## src/rtl/branch_resolve_unit.sv

```systemverilog
// Branch resolution at the end of EX: classifies each prediction,
// queues predictor training updates and requests fetch redirects.
module branch_resolve_unit #(
    parameter int UPD_DEPTH = 4,
    parameter int CNT_WIDTH = 32
) (
    input  logic                 clk,
    input  logic                 rst,

    input  logic                 ex_valid,
    output logic                 ex_ready,
    input  logic [31:0]          ex_pc,
    input  logic [1:0]           ex_btype,
    input  logic                 ex_pred_taken,
    input  logic [31:0]          ex_pred_pc,
    input  logic                 ex_taken,
    input  logic [31:0]          ex_target,

    output logic                 upd_valid,
    input  logic                 upd_ready,
    output logic [31:0]          fact_pc,
    output logic [31:0]          fact_tpc,
    output logic                 fact_taken,
    output logic                 predict_dir_fail,
    output logic                 predict_add_fail,

    output logic                 redir_valid,
    output logic [31:0]          redir_pc,
    input  logic                 redir_ready,

    output logic [CNT_WIDTH-1:0] cnt_branch,
    output logic [CNT_WIDTH-1:0] cnt_dir_fail,
    output logic [CNT_WIDTH-1:0] cnt_add_fail
);

    localparam int PW = $clog2(UPD_DEPTH);
    localparam logic [PW:0] FULL_CNT = (PW+1)'(UPD_DEPTH);

    typedef enum logic {
        S_IDLE,
        S_REDIR
    } state_t;

    typedef struct packed {
        logic [31:0] pc;
        logic [31:0] tpc;
        logic        taken;
        logic        dir_fail;
        logic        add_fail;
    } upd_ent_t;

    state_t         r_state;
    logic [31:0]    r_redir_pc;
    logic           r_redir_valid;

    upd_ent_t       r_mem [UPD_DEPTH];
    logic [PW-1:0]  r_wptr;
    logic [PW-1:0]  r_rptr;
    logic [PW:0]    r_count;

    logic [CNT_WIDTH-1:0] r_cnt_branch;
    logic [CNT_WIDTH-1:0] r_cnt_dir_fail;
    logic [CNT_WIDTH-1:0] r_cnt_add_fail;

    logic           w_full;
    logic           w_accept;
    logic           w_is_branch;
    logic           w_taken_eff;
    logic [31:0]    w_fall;
    logic [31:0]    w_actual;
    logic           w_dir_fail;
    logic           w_add_fail;
    logic           w_mispredict;
    logic           w_enq;
    logic           w_deq;
    upd_ent_t       w_new_ent;
    upd_ent_t       w_head;

    // Resolution: effective direction, next PC and failure classification
    always_comb begin
        w_full       = (r_count == FULL_CNT);
        ex_ready     = !w_full && (r_state == S_IDLE);
        w_accept     = ex_valid && ex_ready;
        w_is_branch  = (ex_btype != 2'b00);
        w_taken_eff  = w_is_branch && ex_taken;
        w_fall       = ex_pc[2] ? (ex_pc + 32'd4) : (ex_pc + 32'd8);
        w_actual     = w_taken_eff ? ex_target : w_fall;
        w_dir_fail   = (ex_pred_taken != w_taken_eff);
        w_add_fail   = w_taken_eff && ex_pred_taken
                       && (ex_pred_pc != ex_target);
        w_mispredict = w_dir_fail || w_add_fail;
        w_enq        = w_accept && (w_is_branch || ex_pred_taken);
        w_deq        = upd_valid && upd_ready;

        w_new_ent.pc       = ex_pc;
        w_new_ent.tpc      = ex_target;
        w_new_ent.taken    = w_taken_eff;
        w_new_ent.dir_fail = w_dir_fail;
        w_new_ent.add_fail = w_add_fail;
    end

    // Update FIFO storage; data needs no reset, validity comes from r_count
    always_ff @(posedge clk) begin
        if (w_enq) begin
            r_mem[r_wptr] <= w_new_ent;
        end
    end

    // Update FIFO pointers and occupancy
    always_ff @(posedge clk or posedge rst) begin
        if (rst) begin
            r_wptr  <= '0;
            r_rptr  <= '0;
            r_count <= '0;
        end else begin
            if (w_enq) begin
                r_wptr <= r_wptr + PW'(1);
            end
            if (w_deq) begin
                r_rptr <= r_rptr + PW'(1);
            end
            case ({w_enq, w_deq})
                2'b10:   r_count <= r_count + (PW+1)'(1);
                2'b01:   r_count <= r_count - (PW+1)'(1);
                default: r_count <= r_count;
            endcase
        end
    end

    assign w_head           = r_mem[r_rptr];
    assign upd_valid        = (r_count != '0);
    assign fact_pc          = w_head.pc;
    assign fact_tpc         = w_head.tpc;
    assign fact_taken       = w_head.taken;
    assign predict_dir_fail = w_head.dir_fail;
    assign predict_add_fail = w_head.add_fail;

    // Redirect FSM: hold the corrected PC until fetch takes it
    always_ff @(posedge clk or posedge rst) begin
        if (rst) begin
            r_state       <= S_IDLE;
            r_redir_valid <= 1'b0;
            r_redir_pc    <= '0;
        end else begin
            case (r_state)
                S_IDLE: begin
                    if (w_accept && w_mispredict) begin
                        r_state       <= S_REDIR;
                        r_redir_valid <= 1'b1;
                        r_redir_pc    <= w_actual;
                    end
                end
                S_REDIR: begin
                    if (redir_ready) begin
                        r_state       <= S_IDLE;
                        r_redir_valid <= 1'b0;
                    end
                end
                default: begin
                    r_state       <= S_IDLE;
                    r_redir_valid <= 1'b0;
                end
            endcase
        end
    end

    assign redir_valid = r_redir_valid;
    assign redir_pc    = r_redir_pc;

    // Statistics counters, free-running with wrap-around
    always_ff @(posedge clk or posedge rst) begin
        if (rst) begin
            r_cnt_branch   <= '0;
            r_cnt_dir_fail <= '0;
            r_cnt_add_fail <= '0;
        end else if (w_accept) begin
            if (w_is_branch) begin
                r_cnt_branch <= r_cnt_branch + CNT_WIDTH'(1);
            end
            if (w_dir_fail) begin
                r_cnt_dir_fail <= r_cnt_dir_fail + CNT_WIDTH'(1);
            end
            if (w_add_fail) begin
                r_cnt_add_fail <= r_cnt_add_fail + CNT_WIDTH'(1);
            end
        end
    end

    assign cnt_branch   = r_cnt_branch;
    assign cnt_dir_fail = r_cnt_dir_fail;
    assign cnt_add_fail = r_cnt_add_fail;

endmodule

```

## config.mk

```make
export PLATFORM = asap7
export DESIGN_NAME = branch_resolve_unit
export DESIGN_NICKNAME = d
export VERILOG_FILES = /design/src/rtl/branch_resolve_unit.sv
export SDC_FILE = /design/constraint.sdc
export NUM_CORES = 1
export LEC_CHECK = 0
export ABC_AREA = 1
export BUFFER_PORTS_ARGS = -buffer_cell BUFx2_ASAP7_75t_R
export CAP_MARGIN = 20
export CORE_MARGIN = 2
export CORE_UTILIZATION = 60
export CORNER = BC
export CTS_CLUSTER_SIZE = 8
export DETAILED_ROUTE_END_ITERATION = 6
export GPL_ROUTABILITY_DRIVEN = 0
export GPL_TIMING_DRIVEN = 0
export MAX_ROUTING_LAYER = M5
export PLACE_DENSITY = 0.83
export REMOVE_ABC_BUFFERS = 1
export SYNTH_ARGS = -nofsm -noshare
export SYNTH_HDL_FRONTEND = slang
export SYNTH_SLANG_ARGS = --single-unit
```

## constraint.sdc

```tcl
# times in ps, capacitances in fF
create_clock -name clk -period 480 [get_ports clk]
set_input_delay 24 -clock clk [delete_from_list [all_inputs] [get_ports clk]]
set_output_delay 24 -clock clk [all_outputs]
set_load 1 [all_outputs]
```

[Word level (Yosys, flattened, before mapping)]
Memories as Yosys holds them, arrays and structs flattened.
Index checks and enable logic that the tools add are counted.
Storage, ports and cells
  register bits: 137
  RAM bits: 268
  ROM bits: 0
  memories: 1
  word-level logic and storage cells: 57
  input bits: 105
  latch bits: 0
Memory list
  r_mem: depth 4, bits a word 67, rd ports 1, clocked after memory_dff 0, wr ports 1, RTL line 56  | upd_ent_t r_mem [UPD_DEPTH];
Operators by class
  multiply operators: 0
  multiplexer cells: 11
  equality and inequality tests: 7
  $lt $le $gt $ge: 0
  reduce and logical (&&, ||, !) cells: 19
  add/subtract/negate cells: 9
  shift operators: 0
  divide/modulo/power cells: 0
  bitwise operators: 1
Operators by type and width (number)
  adder 32 x 1 -> 32 bit (second input constant): 3
  two-way mux 32 bit: 2
  adder 32 x 3 -> 32 bit (second input constant): 1
  adder 32 x 4 -> 32 bit (second input constant): 1
  inequality test 32 bit: 1
  AND reduction 2 bit: 5
  logical AND 1 bit: 8
  two-way mux 1 bit: 6
  case mux 3 bit (2 select lines): 1
  adder 2 x 1 -> 2 bit (second input constant): 2
  case mux 1 bit (2 select lines): 2
  nonzero test 2 bit: 2
  adder 3 x 1 -> 3 bit (second input constant): 1
  equality test 3 bit (second input constant): 1
  nonzero test 3 bit: 1
  subtractor 3 x 1 -> 3 bit (second input constant): 1
  equality test 2 x 1 -> 1 bit (second input constant): 1
  equality test 2 bit (second input constant): 1
  logical OR 1 bit: 2
  inequality test 2 x 1 -> 1 bit (second input constant): 1
  inequality test 2 bit (second input constant): 1
  logical NOT 1 bit: 1
  inequality test 1 bit: 1
  inverter 1 bit: 1

[Logic depth before layout (Yosys ltp)]
Gate-level depths: netlist (run 1).
  word-level depth: 8
  mapped depth: 11

[Worst setup path after synthesis (run 1)]
No wires, ideal clock.
  path kind: reg-to-reg
  from: register r_count[0]
  to: memory r_mem[0][0] in the netlist's numbering
  setup slack: 257.2 ps
  data required time: 465.0 ps
  library setup time: 15.0 ps
  cell stages (with the launch flop): 10
  period minus slack after synthesis: 222.8 ps
  arrival time: 207.8 ps
  buffers on the path: 4
  cells stage by stage: DFFASRHQNx1 -> NAND2x1 -> OA211x2 -> OA21x2 -> BUFx6f -> AND3x1 -> BUFx6f -> BUFx12f -> BUFx6f -> OA21x2
Between the ends
  word-level cells in the longest chain between the ends: 7
RTL lines
  start: declaration: RTL line 59  | logic [PW:0] r_count;
  start signal: assignment: RTL line 123  | 2'b10: r_count <= r_count + (PW+1)'(1);
  start signal: assignment: RTL line 124  | 2'b01: r_count <= r_count - (PW+1)'(1);
  start signal: assignment: RTL line 125  | default: r_count <= r_count;
  equality test 3 bit: RTL line 81  | w_full = (r_count == FULL_CNT);
  logical NOT 1 bit: RTL line 82  | ex_ready = !w_full && (r_state == S_IDLE);
  logical AND 1 bit: RTL line 82
  logical AND 1 bit: RTL line 83  | w_accept = ex_valid && ex_ready;
  logical AND 1 bit: RTL line 92  | w_enq = w_accept && (w_is_branch || ex_pred_taken);
  two-way mux 1 bit: RTL line 104  | if (w_enq) begin
  two-way mux 1 bit (not written as such): RTL line 105  | r_mem[r_wptr] <= w_new_ent;
  end: declaration: RTL line 56
No other way between the ends.

[Final worst setup path (run 1)]
  from: register r_rptr[1]
  to: output port fact_pc[22]
Between the ends
  word-level cells in the longest chain between the ends: 1
RTL lines
  start: declaration: RTL line 58  | logic [PW-1:0] r_rptr;
  start signal: assignment: RTL line 120  | r_rptr <= r_rptr + PW'(1);
  memory read (4 x 67 bit)
  end: declaration: RTL line 21  | output logic [31:0] fact_pc,
No other way between the ends.

==> results of run 1 <==
[worst max path at each step]
| stage | slack, ps | endpoint | depth (start not counted) | start |
|---|---|---|---|---|
| 5_1_grt | 62 | fact_pc[22] | 8 | r_rptr[1] |
| 3_5_place_dp | 116 | cnt_dir_fail[20] | 11 | ex_btype[0] |
| 4_1_cts | 88 | fact_pc[16] | 6 | r_rptr[0] |
| 6_report | 64 | fact_pc[22] | 8 | r_rptr[1] |
| 3_3_place_gp | -711 | fact_pc[22] | 5 | r_rptr[1] |
| 2_1_floorplan | -297 | fact_pc[0] | 4 | r_rptr[1] |
[sequential cells by signal, indices dropped and copies added, names as in the netlist, 2 cells and up]
name and cells:
r_mem 268, cnt_dir_fail 32, cnt_branch 32, cnt_add_fail 32
r_wptr 2, r_rptr 2, redir_pc 32, r_count 3
[Yosys cell counts, types with 21 or more instances]
cell         number
AOI21x1          29
BUFx2            81
XOR2x2          109
AO21x1          559
INVx1           206
NAND2x1         243
BUFx6f           22
DFFASRHQNx1     137
OAI21x1          98
NOR2x1          376
AND3x1           68
DFFHQNx1        268
AND2x2           45
BUFx3            21
[timing repair]
item	CTS	global route
setup buffers	0	0
hold buffers	271	0
endpoints found under the hold margin	333	0
[area by class of cell]
cell class | count | area share (%)
repair buffers | 601 | 13.00
flip-flops and latches | 405 | 34.15
inverters | 209 | 2.442
tie cells | 137 | 1.573
well taps | 168 | 1.286
clock buffers | 90 | 5.282
multi-input cells | 1644 | 42.27
[per-layer routing]
| metal | vias up | GRT usage (%) | share of wire, % | wire (um) |
|---|---|---|---|---|
| M1 | 8909 | - | - | - |
| M2 | 12672 | 26.29 | 34 | 2515 |
| M3 | 1642 | 25.85 | 50 | 3752 |
| M4 | 286 | 3.467 | 12 | 894 |
| M5 | 0 | 3.404 | 4.2 | 313 |
| M6 | 0 | - | 0 | 0 |
| M7 | - | - | 0 | 0 |
[metrics by stage]
step / std cells / setup TNS [ps] / setup WS, ps / hold slack [ps]
2_1_floorplan: 2395 / -25135 / -297.3 / 27.58
3_3_place_gp: 2865 / -69276 / -710.7 / 37.87
3_5_place_dp: 2893 / 0 / 116.1 / 38.11
4_1_cts: 3254 / 0 / 88.44 / 0.05029
5_1_grt: 3254 / 0 / 61.65 / 0.4112
6_report: 3254 / 0 / 64.26 / 3.583
[worst reg2reg max path, stage delays in order (launching register included)]
cell and delay [ps]:
DFFASRHQNx1 50, NAND2x1 11, OA211x2 31, INVx1 56, NOR2x2 96, INVx4 77, NAND2x1 16, NAND2x1 13
[power breakdown]
part	internal, mW	total [mW]	switching [mW]
Clock	1.13	1.70	0.570
Combinational	1.78	3.30	1.52
Sequential	2.22	2.67	0.452
[kinds of logic after synthesis]
| group | count (synthesis) |
|---|---|
| other | 1 |
| buffers and inverters | 351 |
| AOI/OAI and AO/OA | 709 |
| DFF | 405 |
| xor gates and xnor gates | 118 |
| and+or+nand+nor | 817 |
==> qor.csv, run 1 <==
stage,metric,value,unit
run_status,outcome,completed,
timing,unrepaired setup endpoints after global routing,false,
floorplan,I/O pin cnt,303,
grt,vias in the first global route,21973,
flow_run,max cap viols,0,
floorplan,die area,722.2,um^2
worst_setup_path,Worst Setup End Kind,output pin,
hold_path,Hold WC Path Type,in -> reg,
cells_and_area,share of layout cells above drive strength 1,29.10,%
yosys,Post-Syn Area,313.9,um^2
worst_setup_path,WS Path Type,reg -> out,
clock_tree,clk sinks,405,
power,maximum vdd drop,5.700,mV
power,Pwr per Cell Area,20150,nW/um^2
timing,fmax,2405,MHz
cells_and_area,Nets,3159,
timing,worst-margin pin slew,248.2,ps
yosys,largest area contributor in the netlist,DFFHQNx1,
worst_setup_path,slowest stage cell on the critical path,DFFASRHQNx1,
clock_tree,CTS Buffer Depth,3,
grt,gr usage total,15.83,%
clock_tree,CTS buffer count,56,
clock_tree,htree depth,2,
routing,vias,23509,
routing,starting DRC count in detailed routing,416,
cells_and_area,Layout area overhead,21.35,%
yosys,Seq cells post-synth,405,
cells_and_area,Ant. Diodes,0,
worst_setup_path,Worst EP required,456,ps
cells_and_area,"commonest cells after routing, fill and taps aside","605 x BUFx2, 559 x AO21x1, 376 x NOR2x1",
yosys,synth unique cells,37,
placed_design,HPWL after detailed placement,5.077,mm
floorplan,num rows,84,
grt,first-pass GRT wire length,11.59,mm
cells_and_area,"Core Util, Final",73.71,%
timing,worst rel slew slack,22.43,%
clock_tree,worst-skew pair later-pin latency,77,ps
hold_path,Hold Startpoint,redir_ready,
yosys,Yosys top cell area share,24.89,%
yosys,main combinational cell family by area after synthesis,simple AND/OR/NAND/NOR gates,
yosys,adder-cell area share of the yosys netlist,0,%
routing,vias per cell,7.225,
timing,Final Setup Violations,0,
yosys,simple-gate share of the synthesized area,24.06,%
yosys,"Warnings, synthesis",1,
cells_and_area,fin area,380.9,um^2
cells_and_area,multi-input combinational cell area,161.0,um^2
worst_setup_path,"CP delay by family, top",buffers and inverters,
floorplan,Starting Density,60.74,%
worst_setup_path,"slowest stage delay, CP",64,ps
yosys,Compound-Gate Fraction of Synth Area,21.10,%
grt,global route total overflow,0,
worst_setup_path,reg2reg start,r_count[0],
power,total design power,7.677,mW
cells_and_area,filler cell count,2366,
power,Static Leak,220.9,nW
yosys,Post-synth top flop,DFFHQNx1,
yosys,Synth Area per Inst,0.1307,um^2
clock_tree,post-CTS sizing,0,
cells_and_area,"most common cell after layout, fill and taps aside",BUFx2,
routing,First-pass DRT Iterations,4,
routing,wire per inst,2.297,um
floorplan,core outline area,516.8,um^2
worst_setup_path,CP cell instances,BUFx12f > INVx3 > BUFx16f > BUFx16f > AO21x1 > AO21x1 > NAND2x1 > BUFx2,
clock_tree,clock-pin slew on the worst setup and hold paths,9,ps
timing,Fin. Hold Viols,0,
placed_design,number of buffers added on ports,302,
timing,Final Skew,8.033,ps
worst_setup_path,worst-path fanout max,68,
timing,count of pins over their slew limit,0,
worst_setup_path,r2r endpoint,cnt_add_fail[30],
worst_setup_path,"Buf+Inv Stages, Crit Path",5,
hold_path,hold depth,6,
routing,Residual DRC,0,
yosys,XOR/XNOR Fraction of Synth Area,6.056,%
worst_setup_path,R2R depth,7,
routing,final antenna-violating net count,0,
clock_tree,clk root buf,BUFx8,
cells_and_area,Sequential Area,130.1,um^2
timing,min Tclk post-route,415.7,ps
worst_setup_path,Worst setup SP type,register,
yosys,asr flop ratio synth,33.83,%
hold_path,Hold Path End,r_state,
yosys,sequential area share after synthesis,41.44,%
floorplan,Die X,26.87,um
placed_design,Post-DP Area,341.1,um^2
yosys,Area contributors post-synth,"DFFHQNx1 25%, DFFASRHQNx1 17%, AO21x1 16%, NOR2x1 10%, NAND2x1 6.8%",
clock_tree,CTS tree,done,
floorplan,die extent in y,26.87,um
worst_setup_path,crit path DAT,392,ps
grt,largest net degree at the start of global routing,71,
routing,WL final,7.476,mm
timing,Tcrit/Tclk final,86.61,%
worst_setup_path,worst reg-to-reg setup slack,110,ps
yosys,Post-Synthesis Cells,2401,
Note: power is estimated with default switching activity, not from simulation.
==> inputs of run 2 (changes only) <==
--- a/config.mk
+++ b/config.mk
@@ -8,7 +8,7 @@
 export ABC_AREA = 1
 export BUFFER_PORTS_ARGS = -buffer_cell BUFx2_ASAP7_75t_R
 export CAP_MARGIN = 20
-export CORE_MARGIN = 2
+export CORE_MARGIN = 2.5
 export CORE_UTILIZATION = 60
 export CORNER = BC
 export CTS_CLUSTER_SIZE = 8
==> qor.csv, run 2 (synthesized netlist as in run 1, its figures left out) <==
stage,metric,value,unit
worst_setup_path,WS Path Type,reg -> out,
worst_setup_path,reg2reg start,r_count[0],
power,maximum vdd drop,9.227,mV
power,clock power share,22.3,%
cells_and_area,"Core Util, Final",74.97,%
worst_setup_path,Worst EP required,456,ps
routing,Residual DRC,0,
routing,final antenna-violating net count,0,
timing,Final Setup Violations,0,
routing,WL final,7.831,mm
floorplan,core outline area,510.7,um^2
worst_setup_path,"slowest stage delay, CP",94,ps
grt,vias in the first global route,22142,
cells_and_area,Layout area overhead,21.96,%
hold_path,Hold Startpoint,ex_target[19],
timing,count of pins over their slew limit,0,
cells_and_area,multi-input combinational cell area,161.0,um^2
cells_and_area,Nets,3173,
cells_and_area,Ant. Diodes,0,
floorplan,die extent in y,27.87,um
floorplan,Starting Density,61.47,%
clock_tree,CTS buffer count,56,
timing,unrepaired setup endpoints after global routing,false,
power,Gate power share,43.0,%
cells_and_area,filler cell count,2300,
clock_tree,clk sinks,405,
power,register share of total power,34.7,%
worst_setup_path,slowest stage cell on the critical path,DFFASRHQNx1,
worst_setup_path,crit-path most repeated cell,AO21x1,
timing,min Tclk post-route,413.9,ps
clock_tree,clk root buf,BUFx8,
timing,worst-margin pin slew,245.0,ps
power,P_int,5.134,mW
routing,WL M4,1.083,mm
routing,starting DRC count in detailed routing,450,
clock_tree,post-CTS sizing,0,
power,Static Leak,222.3,nW
floorplan,I/O pin cnt,303,
timing,Tcrit/Tclk final,86.23,%
routing,wire per inst,2.397,um
floorplan,Die X,27.87,um
grt,largest net degree at the start of global routing,70,
worst_setup_path,Worst Setup End Kind,output pin,
clock_tree,CTS Buffer Depth,3,
routing,wire length on M3,3.864,mm
placed_design,Post-DP Area,341.5,um^2
grt,global route total overflow,0,
worst_setup_path,R2R depth,7,
routing,First-pass DRT Iterations,4,
worst_setup_path,worst-path fanout max,69,
placed_design,HPWL after detailed placement,5.391,mm
timing,Final Skew,8.879,ps
timing,Final Hold Slack,2.671,ps
routing,vias per cell,7.246,
flow_run,max cap viols,0,
worst_setup_path,crit path DAT,390,ps
clock_tree,post-CTS setup buffers,0,
clock_tree,worst-skew pair later-pin latency,78,ps
floorplan,num rows,83,
worst_setup_path,"CP delay by family, top",buffers and inverters,
worst_setup_path,worst reg-to-reg setup slack,112,ps
timing,Fin. Hold Viols,0,
timing,fmax,2416,MHz
cells_and_area,"most common cell after layout, fill and taps aside",BUFx2,
clock_tree,CTS tree,done,
floorplan,die area,776.9,um^2
timing,worst rel slew slack,23.42,%
power,Pwr per Cell Area,20160,nW/um^2
hold_path,hold depth,4,
cells_and_area,"commonest cells after routing, fill and taps aside","616 x BUFx2, 559 x AO21x1, 376 x NOR2x1",
cells_and_area,max reg flops,268,
worst_setup_path,CP cell instances,INVx3 > BUFx16f > AO21x1 > AO21x1 > NAND2x1 > BUFx2,
cells_and_area,share of layout cells above drive strength 1,29.44,%
clock_tree,htree depth,2,
power,Sw Ratio,33.49,%
routing,WL M2,2.518,mm
run_status,outcome,completed,
worst_setup_path,critical path depth,6,
cells_and_area,largest reg by FF count,r_mem,
worst_setup_path,Crit. Startpoint,r_rptr[1],
worst_setup_path,CP endpoint,fact_pc[27],
worst_setup_path,Worst setup SP type,register,
grt,first-pass GRT wire length,11.91,mm
placed_design,number of buffers added on ports,302,
cells_and_area,fin area,382.9,um^2
hold_path,Hold WC Path Type,in -> reg,
power,net switching power,2.585,mW
worst_setup_path,"Buf+Inv Stages, Crit Path",3,
worst_setup_path,r2r endpoint,cnt_add_fail[28],
clock_tree,clock-pin slew on the worst setup and hold paths,8,ps
cells_and_area,Sequential Area,130.1,um^2
routing,vias,23672,
grt,gr usage total,15.40,%
-- run 2: worst min path at each step --
stage | endpoint | slack (ps)
detailed placement | redir_pc[15] | 38
global route | r_mem[0][22] | 2
finish | r_mem[0][22] | 3
floorplan | r_mem[0][10] | 28
CTS | r_mem[2][27] | 0.06
global placement | cnt_add_fail[3] | 38
-- run 2: layout make-up --
type / instances / share of cell area [%]
repair buffers: 615 / 13.30
well taps: 166 / 1.264
clock buffers: 88 / 5.153
flip-flops and latches: 405 / 33.98
inverters: 209 / 2.430
tie cells: 137 / 1.565
clock inverters: 3 / 0.2513
multi-input cells: 1644 / 42.06
-- run 2: what timing repair did --
item | 4_1_cts | 5_1_grt
hold endpoints to repair | 396 | 0
hold buffers | 283 | 0
setup endpoints to repair | 0 | 0
-- run 2: layer usage --
metal  share of wire [%]  global-route usage, %  up-vias
M7                     0                      -        -
M6                     0                      -        0
M5                   4.6                  3.398        0
M4                    14                  4.158      299
M3                    49                  24.80     1704
M2                    32                  25.10    12732
M1                     -                      -     8937
-- run 2: power groups by stage --
stage,sequential (mW),combinational (mW),clock (mW)
floorplan,2.71,2.42,0
global placement,2.76,3.08,0
detailed placement,2.70,3.11,0
CTS,2.67,3.30,1.73
global route,2.71,3.46,1.78
finish,2.68,3.32,1.72
-- run 2: per-stage QoR --
| stage | instances | power [mW] | setup slack (ps) | setup TNS (ps) |
|---|---|---|---|---|
| 2_1_floorplan | 2395 | 5.128 | -297.3 | -25135 |
| 3_3_place_gp | 2863 | 5.834 | -705.5 | -68013 |
| 3_5_place_dp | 2893 | 5.807 | 112.0 | 0 |
| 4_1_cts | 3267 | 7.705 | 94.64 | 0 |
| 5_1_grt | 3267 | 7.944 | 64.36 | 0 |
| 6_report | 3267 | 7.720 | 66.11 | 0 |
-- run 2: worst reg2reg max path, stage delays in order, from the launching register on --
cell and delay, ps:
DFFASRHQNx1 50, NAND2x1 11, OA211x2 31, INVx1 57, NOR2x2 99, INVx4 68
NAND2x1 17, NAND2x1 14
==> inputs of run 3 (changes only) <==
--- a/config.mk
+++ b/config.mk
@@ -6,7 +6,7 @@
 export NUM_CORES = 1
 export LEC_CHECK = 0
 export ABC_AREA = 1
-export BUFFER_PORTS_ARGS = -buffer_cell BUFx2_ASAP7_75t_R
+export BUFFER_PORTS_ARGS = -buffer_cell BUFx3_ASAP7_75t_R
 export CAP_MARGIN = 20
 export CORE_MARGIN = 2.5
 export CORE_UTILIZATION = 60
==> qor.csv, run 3 (synthesized netlist as in run 1, its figures left out) <==
stage,metric,value,unit
hold_path,Hold Startpoint,ex_target[19],
timing,Final Hold Slack,3.038,ps
timing,count of pins over their slew limit,0,
placed_design,HPWL after detailed placement,5.364,mm
cells_and_area,Layout area overhead,22.93,%
placed_design,Place WS,109.1,ps
power,Sw Ratio,32.90,%
routing,starting DRC count in detailed routing,385,
cells_and_area,largest reg by FF count,r_mem,
routing,Residual DRC,0,
power,net switching power,2.578,mW
routing,final antenna-violating net count,0,
timing,unrepaired setup endpoints after global routing,false,
cells_and_area,"Core Util, Final",75.57,%
timing,min Tclk post-route,377.8,ps
power,Gate power share,44.2,%
clock_tree,clock-pin slew on the worst setup and hold paths,8,ps
floorplan,I/O pin cnt,303,
cells_and_area,max reg flops,268,
timing,fmax,2647,MHz
clock_tree,clk root buf,BUFx8,
worst_setup_path,reg2reg start,r_count[1],
power,Pwr per Cell Area,20300,nW/um^2
clock_tree,CTS buffer count,56,
floorplan,Starting Density,61.47,%
clock_tree,post-CTS setup buffers,0,
timing,worst rel slew slack,22.52,%
floorplan,Die X,27.87,um
routing,WL final,7.856,mm
cells_and_area,Ant. Diodes,0,
cells_and_area,"most common cell after layout, fill and taps aside",AO21x1,
grt,gr usage total,15.48,%
power,Static Leak,229.2,nW
grt,vias in the first global route,22095,
routing,vias,23522,
placed_design,number of buffers added on ports,302,
cells_and_area,filler cell count,2344,
routing,WL M2,2.534,mm
clock_tree,CTS Buffer Depth,3,
routing,WL M4,1.063,mm
routing,wire per inst,2.412,um
worst_setup_path,Worst setup SP type,register,
worst_setup_path,WS Path Type,reg -> out,
flow_run,max cap viols,0,
timing,Fin. Hold Viols,0,
floorplan,die extent in y,27.87,um
routing,wire length on M3,3.913,mm
grt,global route total overflow,0,
routing,First-pass DRT Iterations,4,
power,clock power share,21.7,%
power,maximum vdd drop,9.530,mV
worst_setup_path,Worst Setup End Kind,output pin,
cells_and_area,fin area,385.9,um^2
timing,Final Setup Violations,0,
floorplan,core outline area,510.7,um^2
placed_design,Post-DP Area,345.7,um^2
clock_tree,worst-skew pair later-pin latency,76,ps
cells_and_area,fin cells,3257,
cells_and_area,share of layout cells above drive strength 1,29.21,%
hold_path,Hold WC Path Type,in -> reg,
floorplan,die area,776.9,um^2
cells_and_area,"commonest cells after routing, fill and taps aside","559 x AO21x1, 376 x NOR2x1, 307 x BUFx2",
grt,first-pass GRT wire length,11.94,mm
grt,largest net degree at the start of global routing,67,
routing,vias per cell,7.222,
timing,Final Skew,7.945,ps
floorplan,num rows,83,
timing,Final WS setup,102.2,ps
cells_and_area,Nets,3164,
timing,Tcrit/Tclk final,78.71,%
power,register share of total power,34.1,%
clock_tree,clk sinks,405,
placed_design,Inst Count DP,2892,
clock_tree,htree depth,2,
worst_setup_path,Crit. Startpoint,r_rptr[1],
run_status,outcome,completed,
worst_setup_path,Worst EP required,456,ps
worst_setup_path,worst-path fanout max,66,
clock_tree,CTS tree,done,
power,P_int,5.256,mW
timing,worst-margin pin slew,247.9,ps
worst_setup_path,crit path DAT,354,ps
run 3: cell count changes in the layout (fill, tap and decap cells not counted):
cell,change
CKINVDCx16,-1
CKINVDCx12,-1
INVx8,-1
BUFx3,+302
BUFx6f,-1
BUFx2,-309
BUFx12f,+1
run 3: metrics by stage:
stage,power [mW],setup TNS (ps)
2_1_floorplan,5.128,-25135
3_3_place_gp,5.969,-66986
3_5_place_dp,5.948,0
4_1_cts,7.821,0
5_1_grt,8.062,0
6_report,7.834,0
run 3: power by group through the flow:
stage          combinational (mW)  clock, mW  sequential (mW)
3_3_place_gp                 3.21          0             2.76
2_1_floorplan                2.42          0             2.71
4_1_cts                      3.45       1.71             2.67
5_1_grt                      3.61       1.75             2.70
3_5_place_dp                 3.26          0             2.69
6_report                     3.46       1.70             2.67
run 3: metal layers:
layer	track usage [%]	share of wire, %	up-vias
M4	4.148	14	277
M2	25.03	32	12667
M3	25.40	50	1660
M1	-	-	8918
M7	-	0	-
M6	-	0	0
M5	3.058	4.4	0
run 3: final timing paths:
kind,endpoint,slack (ps),cells after the start
max reg2reg,cnt_add_fail[28],114,7
min in group asynchronous,cnt_add_fail[30],4,6
max in group asynchronous,cnt_branch[17],416,6
min,r_mem[2][22],3,4
max,fact_pc[22],102,6
min reg2reg,redir_pc[26],38,1
run 3: worst max-delay path: stages (launching register included):
cell	delay, ps
DFFASRHQNx1	88
INVx3	46
BUFx16f	31
AO21x1	32
AO21x1	18
NAND2x1	9
BUFx3	14
run 3: area by class of cell:
cell class	instances	area, um^2	area share [%]
multi-input combinational	1644	161.0	41.73
sequential	405	130.1	33.71
timing repair buffer	606	54.54	14.13
clock buffer	90	20.12	5.214
inverter	209	9.302	2.410
tie	137	5.992	1.553
tap	166	4.841	1.254
run 3: timing repair:
item	CTS	global route
resized for setup	0	0
hold buffers	275	0
setup endpoints to repair	0	0
hold endpoints to repair	335	0
